### src/rtl/skew_pkg.sv
// Shared definitions for the skew address generator family: FSM encoding and
// default datapath widths.
package skew_pkg;

    typedef enum logic [1:0] {
        IDLE = 2'd0,
        RUN  = 2'd1,
        DONE = 2'd2
    } state_e;

    localparam int ACC_W_DEF  = 24;
    localparam int FRAC_W_DEF = 9;
    localparam int X_W_DEF    = 8;
    localparam int Y_W_DEF    = 12;

endpackage

### src/rtl/skew_addr_gen_if.sv
// Address beat stream from the deskew generator to the line-buffer read port.
interface skew_addr_gen_if
    import skew_pkg::*;
#(
    parameter int ACC_W  = ACC_W_DEF,
    parameter int FRAC_W = FRAC_W_DEF
);
    logic                    addr_valid;
    logic                    addr_ready;
    logic [ACC_W-FRAC_W-1:0] addr_int;
    logic [FRAC_W-1:0]       addr_frac;
    logic                    addr_oob;
    logic                    last_x;
    logic                    last_y;

    modport master (
        output addr_valid, addr_int, addr_frac, addr_oob, last_x, last_y,
        input  addr_ready
    );

    modport slave (
        input  addr_valid, addr_int, addr_frac, addr_oob, last_x, last_y,
        output addr_ready
    );
endinterface

### src/rtl/skew_addr_calc.sv
// Combinational offset + acc + (x << FRAC_W) with out-of-range detection and
// clamp/wrap selection; shared by single- and multi-channel generators.
module skew_addr_calc
    import skew_pkg::*;
#(
    parameter int ACC_W  = ACC_W_DEF,
    parameter int FRAC_W = FRAC_W_DEF,
    parameter int X_W    = X_W_DEF
) (
    input  logic [ACC_W-1:0] offset_i,
    input  logic [ACC_W-1:0] acc_i,
    input  logic [X_W-1:0]   x_i,
    input  logic             clamp_mode_i,
    output logic [ACC_W-1:0] addr_o,
    output logic             oob_o
);
    localparam int SUM_W = ACC_W + 2;

    logic [ACC_W-1:0]        x_shift;
    logic signed [SUM_W-1:0] sum;

    assign x_shift = ACC_W'(x_i) << FRAC_W;

    // Two guard bits: offset and x are unsigned, only acc carries a sign.
    assign sum = $signed({2'b00, offset_i})
               + $signed({{2{acc_i[ACC_W-1]}}, acc_i})
               + $signed({2'b00, x_shift});

    // NOTE: every output gets a default at the top of always_comb so no path
    // leaves it unassigned, which would infer a latch.
    always_comb begin
        addr_o = sum[ACC_W-1:0];
        oob_o  = sum[SUM_W-1] | sum[ACC_W];
        if (oob_o && clamp_mode_i) begin
            addr_o = sum[SUM_W-1] ? '0 : '1;
        end
    end
endmodule

### src/rtl/skew_addr_gen.sv
// Frame deskew address generator: walks a width x height raster and streams
// one registered fixed-point source address per pixel.
module skew_addr_gen
    import skew_pkg::*;
#(
    parameter int ACC_W  = ACC_W_DEF,
    parameter int FRAC_W = FRAC_W_DEF,
    parameter int X_W    = X_W_DEF,
    parameter int Y_W    = Y_W_DEF
) (
    input  logic             clk,
    input  logic             rst_n,
    input  logic             start,
    input  logic             abort,
    input  logic             clamp_mode,
    input  logic [X_W:0]     width,
    input  logic [Y_W:0]     height,
    input  logic [ACC_W-1:0] incr,
    input  logic [ACC_W-1:0] offset,
    skew_addr_gen_if.master  addr_if,
    output logic             busy,
    output logic             done
);
    localparam logic [X_W:0]   W_ONE = 1;
    localparam logic [Y_W:0]   H_ONE = 1;
    localparam logic [X_W-1:0] X_ONE = 1;
    localparam logic [Y_W-1:0] Y_ONE = 1;

    state_e           state_q;
    logic [X_W:0]     width_q;
    logic [Y_W:0]     height_q;
    logic [ACC_W-1:0] incr_q, offset_q, acc_q;
    logic             clamp_q;
    logic [X_W-1:0]   x_q;
    logic [Y_W-1:0]   y_q;
    logic             fin_q;
    logic             valid_q;
    logic [ACC_W-1:0] addr_q;
    logic             oob_q, last_x_q, last_y_q;

    logic [ACC_W-1:0] addr_d;
    logic             oob_d, last_x_d, last_y_d;
    logic             load;

    skew_addr_calc #(
        .ACC_W (ACC_W),
        .FRAC_W(FRAC_W),
        .X_W   (X_W)
    ) u_calc (
        .offset_i    (offset_q),
        .acc_i       (acc_q),
        .x_i         (x_q),
        .clamp_mode_i(clamp_q),
        .addr_o      (addr_d),
        .oob_o       (oob_d)
    );

    assign last_x_d = ({1'b0, x_q} == (width_q - W_ONE));
    assign last_y_d = ({1'b0, y_q} == (height_q - H_ONE));
    // fin_q stops loading once the final beat sits in the output register.
    assign load     = (state_q == RUN) && !fin_q && (!valid_q || addr_if.addr_ready);

    // NOTE: sequential state uses non-blocking assignments so every register
    // samples pre-edge values regardless of statement order.
    always_ff @(posedge clk or negedge rst_n) begin
        if (!rst_n) begin
            state_q  <= IDLE;
            width_q  <= '0;
            height_q <= '0;
            incr_q   <= '0;
            offset_q <= '0;
            clamp_q  <= 1'b0;
            acc_q    <= '0;
            x_q      <= '0;
            y_q      <= '0;
            fin_q    <= 1'b0;
            valid_q  <= 1'b0;
            addr_q   <= '0;
            oob_q    <= 1'b0;
            last_x_q <= 1'b0;
            last_y_q <= 1'b0;
        end else if (abort) begin
            state_q <= IDLE;
            valid_q <= 1'b0;
            acc_q   <= '0;
            x_q     <= '0;
            y_q     <= '0;
            fin_q   <= 1'b0;
        end else begin
            unique case (state_q)
                IDLE: begin
                    if (start) begin
                        width_q  <= width;
                        height_q <= height;
                        incr_q   <= incr;
                        offset_q <= offset;
                        clamp_q  <= clamp_mode;
                        acc_q    <= '0;
                        x_q      <= '0;
                        y_q      <= '0;
                        fin_q    <= 1'b0;
                        state_q  <= (width == '0 || height == '0) ? DONE : RUN;
                    end
                end
                RUN: begin
                    if (load) begin
                        valid_q  <= 1'b1;
                        addr_q   <= addr_d;
                        oob_q    <= oob_d;
                        last_x_q <= last_x_d;
                        last_y_q <= last_y_d;
                        if (last_x_d) begin
                            x_q   <= '0;
                            y_q   <= y_q + Y_ONE;
                            acc_q <= acc_q + incr_q;
                            fin_q <= last_y_d;
                        end else begin
                            x_q <= x_q + X_ONE;
                        end
                    end else if (valid_q && addr_if.addr_ready) begin
                        valid_q <= 1'b0;
                        if (fin_q) state_q <= DONE;
                    end
                end
                DONE: begin
                    state_q <= IDLE;
                    fin_q   <= 1'b0;
                end
                default: state_q <= IDLE;
            endcase
        end
    end

    assign addr_if.addr_valid = valid_q;
    assign addr_if.addr_int   = addr_q[ACC_W-1:FRAC_W];
    assign addr_if.addr_frac  = addr_q[FRAC_W-1:0];
    assign addr_if.addr_oob   = oob_q;
    assign addr_if.last_x     = last_x_q;
    assign addr_if.last_y     = last_y_q;
    assign busy               = (state_q != IDLE);
    assign done               = (state_q == DONE);
endmodule

### src/flat_wrapper.sv
// flat-port wrapper written by rule: the top's interface ports become plain ports
module skew_addr_gen_flat import skew_pkg::*;
#(
    parameter int ACC_W  = ACC_W_DEF,
    parameter int FRAC_W = FRAC_W_DEF,
    parameter int X_W    = X_W_DEF,
    parameter int Y_W    = Y_W_DEF
)
  (clk, rst_n, start, abort, clamp_mode, width, height, incr, offset, busy, done, addr_if_addr_valid, addr_if_addr_int, addr_if_addr_frac, addr_if_addr_oob, addr_if_last_x, addr_if_last_y, addr_if_addr_ready);
  skew_addr_gen_if #(.ACC_W(ACC_W), .FRAC_W(FRAC_W)) addr_if_i ();
  input  logic clk;
  input  logic rst_n;
  input  logic start;
  input  logic abort;
  input  logic clamp_mode;
  input  logic [X_W:0] width;
  input  logic [Y_W:0] height;
  input  logic [ACC_W-1:0] incr;
  input  logic [ACC_W-1:0] offset;
  output logic busy;
  output logic done;
  output wire logic [$bits(addr_if_i.addr_valid)-1:0] addr_if_addr_valid;
  output wire logic [$bits(addr_if_i.addr_int)-1:0] addr_if_addr_int;
  output wire logic [$bits(addr_if_i.addr_frac)-1:0] addr_if_addr_frac;
  output wire logic [$bits(addr_if_i.addr_oob)-1:0] addr_if_addr_oob;
  output wire logic [$bits(addr_if_i.last_x)-1:0] addr_if_last_x;
  output wire logic [$bits(addr_if_i.last_y)-1:0] addr_if_last_y;
  input wire logic [$bits(addr_if_i.addr_ready)-1:0] addr_if_addr_ready;
  assign addr_if_addr_valid = addr_if_i.addr_valid;
  assign addr_if_addr_int = addr_if_i.addr_int;
  assign addr_if_addr_frac = addr_if_i.addr_frac;
  assign addr_if_addr_oob = addr_if_i.addr_oob;
  assign addr_if_last_x = addr_if_i.last_x;
  assign addr_if_last_y = addr_if_i.last_y;
  assign addr_if_i.addr_ready = addr_if_addr_ready;
  skew_addr_gen #(.ACC_W(ACC_W), .FRAC_W(FRAC_W), .X_W(X_W), .Y_W(Y_W)) u_core (.clk(clk), .rst_n(rst_n), .start(start), .abort(abort), .clamp_mode(clamp_mode), .width(width), .height(height), .incr(incr), .offset(offset), .addr_if(addr_if_i), .busy(busy), .done(done));
endmodule
### config.mk
export PLATFORM = asap7
export DESIGN_NAME = skew_addr_gen_flat
export DESIGN_NICKNAME = d
export VERILOG_FILES = /design/src/rtl/skew_pkg.sv /design/src/rtl/skew_addr_gen_if.sv /design/src/rtl/skew_addr_calc.sv /design/src/rtl/skew_addr_gen.sv /design/src/flat_wrapper.sv
export SDC_FILE = /design/constraint.sdc
export NUM_CORES = 1
export LEC_CHECK = 0
export BUFFER_PORTS_ARGS = -buffer_cell BUFx2_ASAP7_75t_R
export CORE_MARGIN = 1
export CORE_UTILIZATION = 66
export CORNER = BC
export DETAILED_ROUTE_END_ITERATION = 8
export PLACE_DENSITY = 0.88
export SLEW_MARGIN = 40
export SYNTH_ARGS = -nofsm -noshare
export SYNTH_HDL_FRONTEND = slang
export SYNTH_HIERARCHICAL = 1
export SYNTH_MINIMUM_KEEP_SIZE = 0
export SYNTH_SLANG_ARGS = --single-unit
### constraint.sdc
# times in ps, capacitances in fF
create_clock -name clk -period 710 [get_ports clk]
set_clock_uncertainty 20 [all_clocks]
set_input_delay 142 -clock clk [delete_from_list [all_inputs] [get_ports clk]]
set_output_delay 142 -clock clk [all_outputs]
set_load 1 [all_outputs]
# After elaboration in Yosys (flattened, before gate mapping)
# Index checks and enable logic that the tools add are counted.
# Widths: inputs -> output; s select.
[op_classes] n_bitwise=2 add_sub_neg=7 n_mux=33 n_reduce_logical=23 n_eq_ne=10
[op_table] cell="$mux 24" count=6
[op_table] cell="$mux 12" count=4
[op_table] cell="$pmux 24 s2" count=1
[op_table] cell="$mux 8" count=4
[op_table] cell="$add 25x24->26" count=1
[op_table] cell="$add 26x18->26" count=1
[op_table] cell="$add 24x24->24" count=1
[op_table] cell="$pmux 12 s2" count=1
[op_table] cell="$pmux 8 s2" count=1
[op_table] cell="$eq 12x13->1" count=1
[op_table] cell="$logic_not 13->1" count=1
[op_table] cell="$sub 13x1->13 const B" count=1
[op_table] cell="$add 12x1->12 const B" count=1
[op_table] cell="$mux 2" count=6
[op_table] cell="$reduce_and 4->1" count=3
[op_table] cell="$eq 8x9->1" count=1
[op_table] cell="$logic_not 9->1" count=1
[op_table] cell="$ne 3x2->1 const B" count=3
[op_table] cell="$ne 3x3->1 const B" count=3
[op_table] cell="$reduce_and 3->1" count=3
[op_table] cell="$sub 9x1->9 const B" count=1
[op_table] cell="$add 8x1->8 const B" count=1
[op_table] cell="$mux 1" count=8
[op_table] cell="$reduce_bool 3->1" count=2
[op_table] cell="other kinds (13)" count=19
[word_totals] ff_bits=146 input_bits=76 elab_cells=90 out_inout_bits=30

# Longest topological paths before layout
# Gate-level depths: netlist of run 1.
[logic_depth] word_depth=6 ltp_mapped=14

# Cells and area by module
# The synthesis of run 1 kept the hierarchy.
[modules_own_cells] module="skew_addr_gen" cells_per_inst=996 area_per_inst_um2=136.585 instances=1
[modules_own_cells] module="skew_addr_calc" cells_per_inst=292 area_per_inst_um2=33.796 instances=1

# Least setup slack after synthesis of run 1
# OpenSTA, ideal clock, no wires.
[synth_timing] path_type="register to register" startpoint="register u_core.acc_q[10]" endpoint="register u_core.addr_q[22]" setup_slack_ps=306.5 t_arrival_ps=368.7 stages_incl_launch_ff=14 period_less_slack_ps=403.5 path_cell_list="DFFASRHQNx1 -> INVx1 -> FAx1 -> XOR2x2 -> AND2x2 -> AND2x2 -> AND4x1 -> AOI211x1 -> OA21x2 -> NOR2x2 -> BUFx4f -> AO31x2 -> AND3x1 -> AO21x1"
[synth_between] elab_chain_cells=5 word_cells_on_any_way=6 classes_between="2 x add/sub; 2 x mux; 1 x bitwise; 1 x reduce/logical"
[synth_lines] element="from (decl)" line="skew_addr_gen.sv:32" text="logic [ACC_W-1:0] incr_q, offset_q, acc_q;"
[synth_lines] element="from (signal assigned)" line="skew_addr_gen.sv:115" text="acc_q <= acc_q + incr_q;"
[synth_lines] element="$add 25x24->26 (*)" line="skew_addr_calc.sv:26" text="+ $signed({{2{acc_i[ACC_W-1]}}, acc_i})"
[synth_lines] element="$add 26x18->26 (*)" line="skew_addr_calc.sv:27" text="+ $signed({2'b00, x_shift});"
[synth_lines] element="$or 1x1->1" line="skew_addr_calc.sv:33" text="oob_o = sum[SUM_W-1] | sum[ACC_W];"
[synth_lines] element="$logic_and 1x1->1" line="skew_addr_calc.sv:34" text="if (oob_o && clamp_mode_i) begin"
[synth_lines] element="$mux 24 (*)" line="skew_addr_calc.sv:34"
[synth_lines] element="net u_core.addr_d[22]" line="skew_addr_gen.sv:41" text="logic [ACC_W-1:0] addr_d;"
[synth_lines] element="to (signal assigned)" line="skew_addr_gen.sv:108" text="addr_q <= addr_d;"
[synth_lines] element="to (decl)" line="skew_addr_gen.sv:38" text="logic [ACC_W-1:0] addr_q;"
# The timed path passes the listed nets; every way through them passes the cells marked *.
# A chain may end at the register's enable or synchronous reset.

# Worst setup path in the final report of run 1
[layout_timing] startpoint="register u_core.x_q[1]" endpoint="register u_core.addr_q[22]"
[layout_between] elab_chain_cells=4 word_cells_on_any_way=5 classes_between="1 x add/sub; 2 x mux; 1 x bitwise; 1 x reduce/logical"
[layout_lines] element="from (decl)" line="skew_addr_gen.sv:34" text="logic [X_W-1:0] x_q;"
[layout_lines] element="from (signal assigned)" line="skew_addr_gen.sv:118" text="x_q <= x_q + X_ONE;"
[layout_lines] element="$add 26x18->26 (*)" line="skew_addr_calc.sv:27"
[layout_lines] element="$or 1x1->1" line="skew_addr_calc.sv:33"
[layout_lines] element="$logic_and 1x1->1" line="skew_addr_calc.sv:34"
[layout_lines] element="$mux 24 (*)" line="skew_addr_calc.sv:34"
[layout_lines] element="net u_core.addr_d[22]" line="skew_addr_gen.sv:41"
# Marked as above.

==> impl_metrics.env, run 1 <==
export IMPL_cts_path_max_buffers=2
export IMPL_core_area_sq_um=255.5
export IMPL_worstPathRequired_ps=739
export IMPL_wl_per_cell_um=2.029
export IMPL_route_m4_wl_um=325
export IMPL_synthArstFlopShare_pct=100.0
export IMPL_power_static_leakage_nw=107.2
export IMPL_syn_inst=1288
export IMPL_r2r_end="u_core/addr_q[22]"
export IMPL_crit_path_max_fanout=23
export IMPL_area_growth_pct=10.49
export IMPL_arrival_ps=476
export IMPL_place_congestion=0.6143
export IMPL_rr_worst_depth=12
export IMPL_synthTopCellsByCount="180 x AO21x1, 146 x DFFASRHQNx1, 145 x INVx1, 96 x NOR2x1, 71 x AND3x1"
export IMPL_drt_total_wl_um=3299
export IMPL_max_clock_freq_ghz=2.236
export IMPL_drc=0
export IMPL_fin_setup_tns_ps=0
export IMPL_place_ws_ps=263.1
export IMPL_critPathCaptureType="flip-flop"
export IMPL_synth_top_area_cell="DFFASRHQNx1"
export IMPL_die_w_um=18.07
export IMPL_multi_input_area_sq_um=102.4
export IMPL_min_path_cells=1
export IMPL_ff_latch_area_sq_um=55.35
export IMPL_synth_area_leaders="DFFASRHQNx1 32%, AO21x1 9.2%, XOR2x2 6.5%"
export IMPL_setup_viol=0
export IMPL_maxCapViolations=0
export IMPL_drt_iter0_drc=392
export IMPL_grtUsageTotal_pct=12.28
export IMPL_hold_violations=0
export IMPL_setup_slack_ps=262.7
export IMPL_min_path_type="flip-flop to flip-flop"
export IMPL_period_needed_ps=447.3
export IMPL_numPortBuffers=105
export IMPL_powerDensity_mw_per_mm2=6836
export IMPL_yosys_register_bits=146
export IMPL_grt_pass1_wl_um=5295
export IMPL_slew_limit_headroom_pct=50.10
export IMPL_synth_top_area_share_pct=32.48
export IMPL_clock_sinks=146
export IMPL_synth_most_common_cell="AO21x1"
export IMPL_gr_total_overflow=0
export IMPL_post_dp_hpwl_um=2491
export IMPL_cts_buffers=17
export IMPL_synth_area_sq_um=170.4
export IMPL_drive_gt1_share_pct=31.03
export IMPL_syn_avg_cell_area_sq_um=0.1323
export IMPL_fill_cells=1249
export IMPL_via_per_inst=7.523
export IMPL_first_global_vias=11240
export IMPL_grt_max_degree=147
export IMPL_ir_drop_v=0.002478
export IMPL_cts_setup_buffers=0
export IMPL_htree_levels=4
export IMPL_synth_ff_type="DFFASRHQNx1"
export IMPL_fin_crit_sh_pct=63.00
export IMPL_seq_area_frac_synth_pct=32.48
export IMPL_nNetsFinal=1580
export IMPL_r2r_start="u_core/x_q[1]"
export IMPL_rows=59
export IMPL_ctsHoldBuffers=0
export IMPL_rsz0062_at_grt="false"
export IMPL_yosys_cell_types_count=51
export IMPL_antenna_cells=0
export IMPL_yosysWarnings=34
export IMPL_drt_m2_wl_um=1117
export IMPL_ant_nets=0
export IMPL_drt_pass1_iterations=5
export IMPL_min_from="u_core/acc_q[23]"
export IMPL_die_area_sq_um=326.4
export IMPL_maxSlewViolCount=0
export IMPL_initial_utilization_pct=66.69
export IMPL_worst_pin_slew_ps=159.7
export IMPL_status="complete, no violations"
export IMPL_dr_wl_m3_um=1775
export IMPL_ioPinCount=106
export IMPL_root_buffer="BUFx4"
export IMPL_critPathKind="flip-flop to flip-flop"
export IMPL_clock_latency_ps=64
export IMPL_cts_tree="done"
export IMPL_cts_resized=0
export IMPL_critPathLaunchType="flip-flop"
export IMPL_holdPathEnd="u_core/acc_q[23]"
export IMPL_clk_pin_slew_worst_paths_ps=12
export IMPL_reg2reg_slack_ps=263
export IMPL_vias=12230
export IMPL_die_y_um=18.07
==> layer usage <==
layer  GRT usage [%]  part of all wire (%)  vias up
M5             2.839                   2.5        0
M3             26.90                    54      791
M6                 0                     0        0
M7                 0                     0        -
M2             27.51                    34     6744
M1                 -                     -     4605
M4             2.493                   9.9       93
==> worst max-delay path, cell delays in order (launching register included) <==
cell         delay, ps
DFFASRHQNx1         62
INVx1               21
FAx1                69
XOR2x2              44
AND2x2              20
AND2x2              18
AND4x1              24
AOI211x1            29
OA21x2              33
NOR2x2              30
AO31x2              29
AND3x1              17
AO21x1              12
==> where the power goes <==
part           switching [W]  internal [W]  leakage [nW]
Sequential         0.0000834      0.000334          15.9
Clock               0.000133      0.000166          4.45
Combinational       0.000274      0.000296          86.9
Total               0.000491      0.000796           107
==> worst max path at each step <==
stage	start	to	slack, ps	depth (start not counted)
after floorplan	u_core/acc_q[10]	u_core/addr_q[22]	307	13
after global placement	addr_if_addr_ready	u_core/y_q[11]	229	9
after global routing	u_core/x_q[1]	u_core/addr_q[22]	249	12
after detailed placement	addr_if_addr_ready	u_core/y_q[11]	263	10
after CTS	u_core/x_q[1]	u_core/addr_q[22]	264	12
final	u_core/x_q[1]	u_core/addr_q[22]	263	12
==> state kept, by name, indices dropped and copies added, names as in the netlist <==
register / flops
u_core/incr_q: 24
u_core/acc_q: 24
u_core/addr_if.last_y: 1
u_core/addr_if.addr_valid: 1
u_core/width_q: 9
u_core/addr_if.addr_oob: 1
u_core/clamp_q: 1
u_core/addr_if.last_x: 1
u_core/y_q: 12
u_core/addr_q: 24
u_core/state_q: 2
u_core/offset_q: 24
u_core/height_q: 13
u_core/x_q: 8
u_core/fin_q: 1
==> stage by stage <==
step	area [sq um]	utilization (%)	instances	hold slack, ps	power (W)
after global routing	188.3	73.69	1626	20.03	0.001324
after CTS	187.3	73.31	1623	18.73	0.001283
final	188.3	73.69	1626	18.95	0.001287
after floorplan	176.7	-	1433	16.88	0.0009136
after global placement	182.1	71.26	1589	17.94	0.0009776
after detailed placement	182.4	71.37	1591	18.95	0.0009860
==> cell type report <==
cell class | instances | area share (%)
Multi-Input combinational cell | 924 | 54.40
Sequential cell | 146 | 29.40
Timing Repair Buffer | 114 | 4.957
Inverter | 146 | 3.400
Tie cell | 146 | 3.392
Clock buffer | 21 | 2.138
Tap cell | 118 | 1.828
Clock inverter | 11 | 0.4879
==> cell usage in the layout, fill, tap and decap left out, drive strengths merged, types with 4 or more instances in the layout <==
master,count
XNOR2,58
AND2,62
XOR2,69
OAI22,7
OA211,26
AO32,6
AO31,6
OAI21,37
DFFASRHQN,146
NOR2,97
AOI21,20
NAND2,55
OR4,18
AND4,26
OR2,24
MAJ,26
OR3,33
AO211,5
AOI211,12
FA,9
TIEHI,146
BUF,135
AND3,71
NOR3,4
AO21,183
AND5,5
OA21,33
AO221,4
INV,157
AO22,5
NAND3,8
==> kinds of logic after synthesis <==
logic type	after synthesis	share of synthesized area, %
AOI/OAI and AO/OA	356	22.81
xor gates and xnor gates	127	12.01
adders and majority gates	35	3.081
buffers and inverters	217	7.453
DFF	146	32.48
other	1	0.02567
and+or+nand+nor	406	22.14
(Power assumes the default switching activity.)
==> run 2, diff against run 1 <==
CORE_UTILIZATION = 55   (was 66)
PLACE_DENSITY = 0.79   (was 0.88)
clock period = 361 ps   (was 710 ps; I/O delays follow)
==> run 2 against run 1 <==
The flow now finishes with violations (setup timing). Wire length rose by 8.0%. Via count rose by 5.5%. Largest power group unchanged. Largest cell class unchanged. Critical path depth rose by 1. Sequential share of layout area fell by 1.9 points. Critical path type unchanged. Clock power rose by 98%.
==> impl_metrics.env, run 2 (synthesis gave the netlist of run 1 again) <==
export IMPL_status="finished with violations"
export IMPL_violations="setup timing"
export IMPL_fill_cells=1510
export IMPL_critPathCaptureType="flip-flop"
export IMPL_period_needed_ps=361.3
export IMPL_antenna_cells=0
export IMPL_reg2reg_slack_ps=-0.3
export IMPL_r2r_start="u_core/acc_q[11]"
export IMPL_crit_path_max_fanout=8
export IMPL_ant_nets=0
export IMPL_worstPathRequired_ps=390
export IMPL_via_per_inst=7.237
export IMPL_crit_start="u_core/acc_q[11]"
export IMPL_rows=64
export IMPL_slew_limit_headroom_pct=40.89
export IMPL_powerDensity_mw_per_mm2=12970
export IMPL_fin_crit_sh_pct=100.1
export IMPL_grt_pass1_wl_um=5690
export IMPL_drive_gt1_share_pct=37.50
export IMPL_critPathKind="flip-flop to flip-flop"
export IMPL_cts_path_max_buffers=2
export IMPL_critPathLaunchType="flip-flop"
export IMPL_setup_viol=1
export IMPL_crit_path_end="u_core/addr_q[21]"
export IMPL_final_cell_mix="180 x AO21x1, 177 x BUFx2, 146 x DFFASRHQNx1, 146 x TIEHIx1, 141 x INVx1"
export IMPL_ioPinCount=106
export IMPL_hold_violations=0
export IMPL_arrival_ps=390
export IMPL_final_cells=1784
export IMPL_die_area_sq_um=384.2
export IMPL_grt_max_degree=55
export IMPL_min_path_type="input pin to asynchronous set/reset pin"
export IMPL_fin_setup_tns_ps=-0.2799
export IMPL_clk_pin_slew_worst_paths_ps=13
export IMPL_gr_total_overflow=0
export IMPL_die_w_um=19.60
export IMPL_vias=12910
export IMPL_r2r_end="u_core/addr_q[21]"
export IMPL_power_w=0.002608
export IMPL_cts_buffers=17
export IMPL_place_ws_ps=-2.944
export IMPL_area_growth_pct=18.07
export IMPL_root_buffer="BUFx4"
export IMPL_grtUsageTotal_pct=11.35
export IMPL_dr_max_layer_used="M5"
export IMPL_wl_per_cell_um=1.998
export IMPL_maxSlewViolCount=0
export IMPL_rsz0062_at_grt="true"
export IMPL_setup_slack_ps=-0.2799
export IMPL_place_congestion=0.5913
export IMPL_drt_m2_wl_um=1261
export IMPL_drt_total_wl_um=3564
export IMPL_clock_sinks=146
export IMPL_dr_wl_m3_um=1912
export IMPL_drc=0
export IMPL_whs_ps=3.215
export IMPL_final_common_cell="AO21x1"
export IMPL_worst_pin_slew_ps=189.1
export IMPL_rr_worst_depth=13
export IMPL_route_m4_wl_um=312
export IMPL_first_global_vias=11940
export IMPL_initial_utilization_pct=56.18
export IMPL_nNetsFinal=1728
export IMPL_post_dp_hpwl_um=2669
export IMPL_dp_cells=1664
export IMPL_drt_pass1_iterations=4
export IMPL_die_y_um=19.60
export IMPL_drt_iter0_drc=294
export IMPL_power_static_leakage_nw=120.1
export IMPL_core_area_sq_um=303.3
export IMPL_cts_tree="done"
export IMPL_clock_latency_ps=66
export IMPL_maxCapViolations=0
export IMPL_max_clock_freq_ghz=2.768
export IMPL_numPortBuffers=105
export IMPL_ir_drop_v=0.004333
export IMPL_htree_levels=4
## run 2: cell types whose count changed in the layout (fill, tap and decap cells not counted), sizes merged
cell	previous run	this run
AND2	62	64
CKINVDC	0	3
BUF	135	280
INV	157	155
## run 2: layout make-up
cell class,instances,area [sq um],area share (%)
clock buffer,20,3.791,1.884
clock inverter,12,1.779,0.8842
inverter,146,6.459,3.211
multi-input combinational,926,103.0,51.19
sequential,146,55.35,27.51
tap,128,3.732,1.855
tie,146,6.386,3.174
timing repair buffer,260,20.70,10.29
## run 2: what timing repair did
action | in CTS | in global routing
hold buffers | 72 | 0
resized for setup | 4 | 2
setup buffers | 8 | 5
hold endpoints to repair | 72 | 0
gates cloned | 1 | 2
pin swaps | 7 | 9
endpoints found under the setup margin | 23 | 23
## run 2: critical path: stages, from the launching register on
cell and delay, ps:
DFFASRHQNx1 46, INVx2 11, FAx1 51, XOR2x2 35
AND2x4 16, AND2x4 14, AND4x1 22, AOI211x1 24
OA21x2 27, NOR2x2 17, BUFx6f 19, AO21x1 12
AND3x1 17, AO21x1 12
## run 2: metrics by stage
step,area [sq um],utilization [%]
after floorplan,177.0,-
after global placement,188.7,62.22
after detailed placement,188.7,62.22
after CTS,200.4,66.08
after global routing,201.2,66.34
final,201.2,66.34
## run 2: per-layer routing
metal	up-vias	global-route usage [%]
M1	4904	-
M5	0	2.330
M4	79	2.576
M7	-	0
M3	747	25.29
M6	0	0
M2	7181	24.66
## run 2: power by group
group          internal, W  total [W]  switching, W
registers         0.000658   0.000804      0.000146
logic             0.000634    0.00121      0.000578
clock network     0.000314   0.000593      0.000279
total              0.00161    0.00261       0.00100
## run 2: worst min-delay path by stage
stage	endpoint	depth (start not counted)	from	slack (ps)
after floorplan	u_core/acc_q[23]	1	u_core/acc_q[23]	17
after global placement	u_core/acc_q[23]	1	u_core/acc_q[23]	18
after detailed placement	u_core/acc_q[23]	1	u_core/acc_q[23]	18
after CTS	u_core/addr_if.addr_valid	3	addr_if_addr_ready	5
after global routing	u_core/offset_q[13]	1	rst_n	4
final	u_core/offset_q[13]	1	rst_n	3
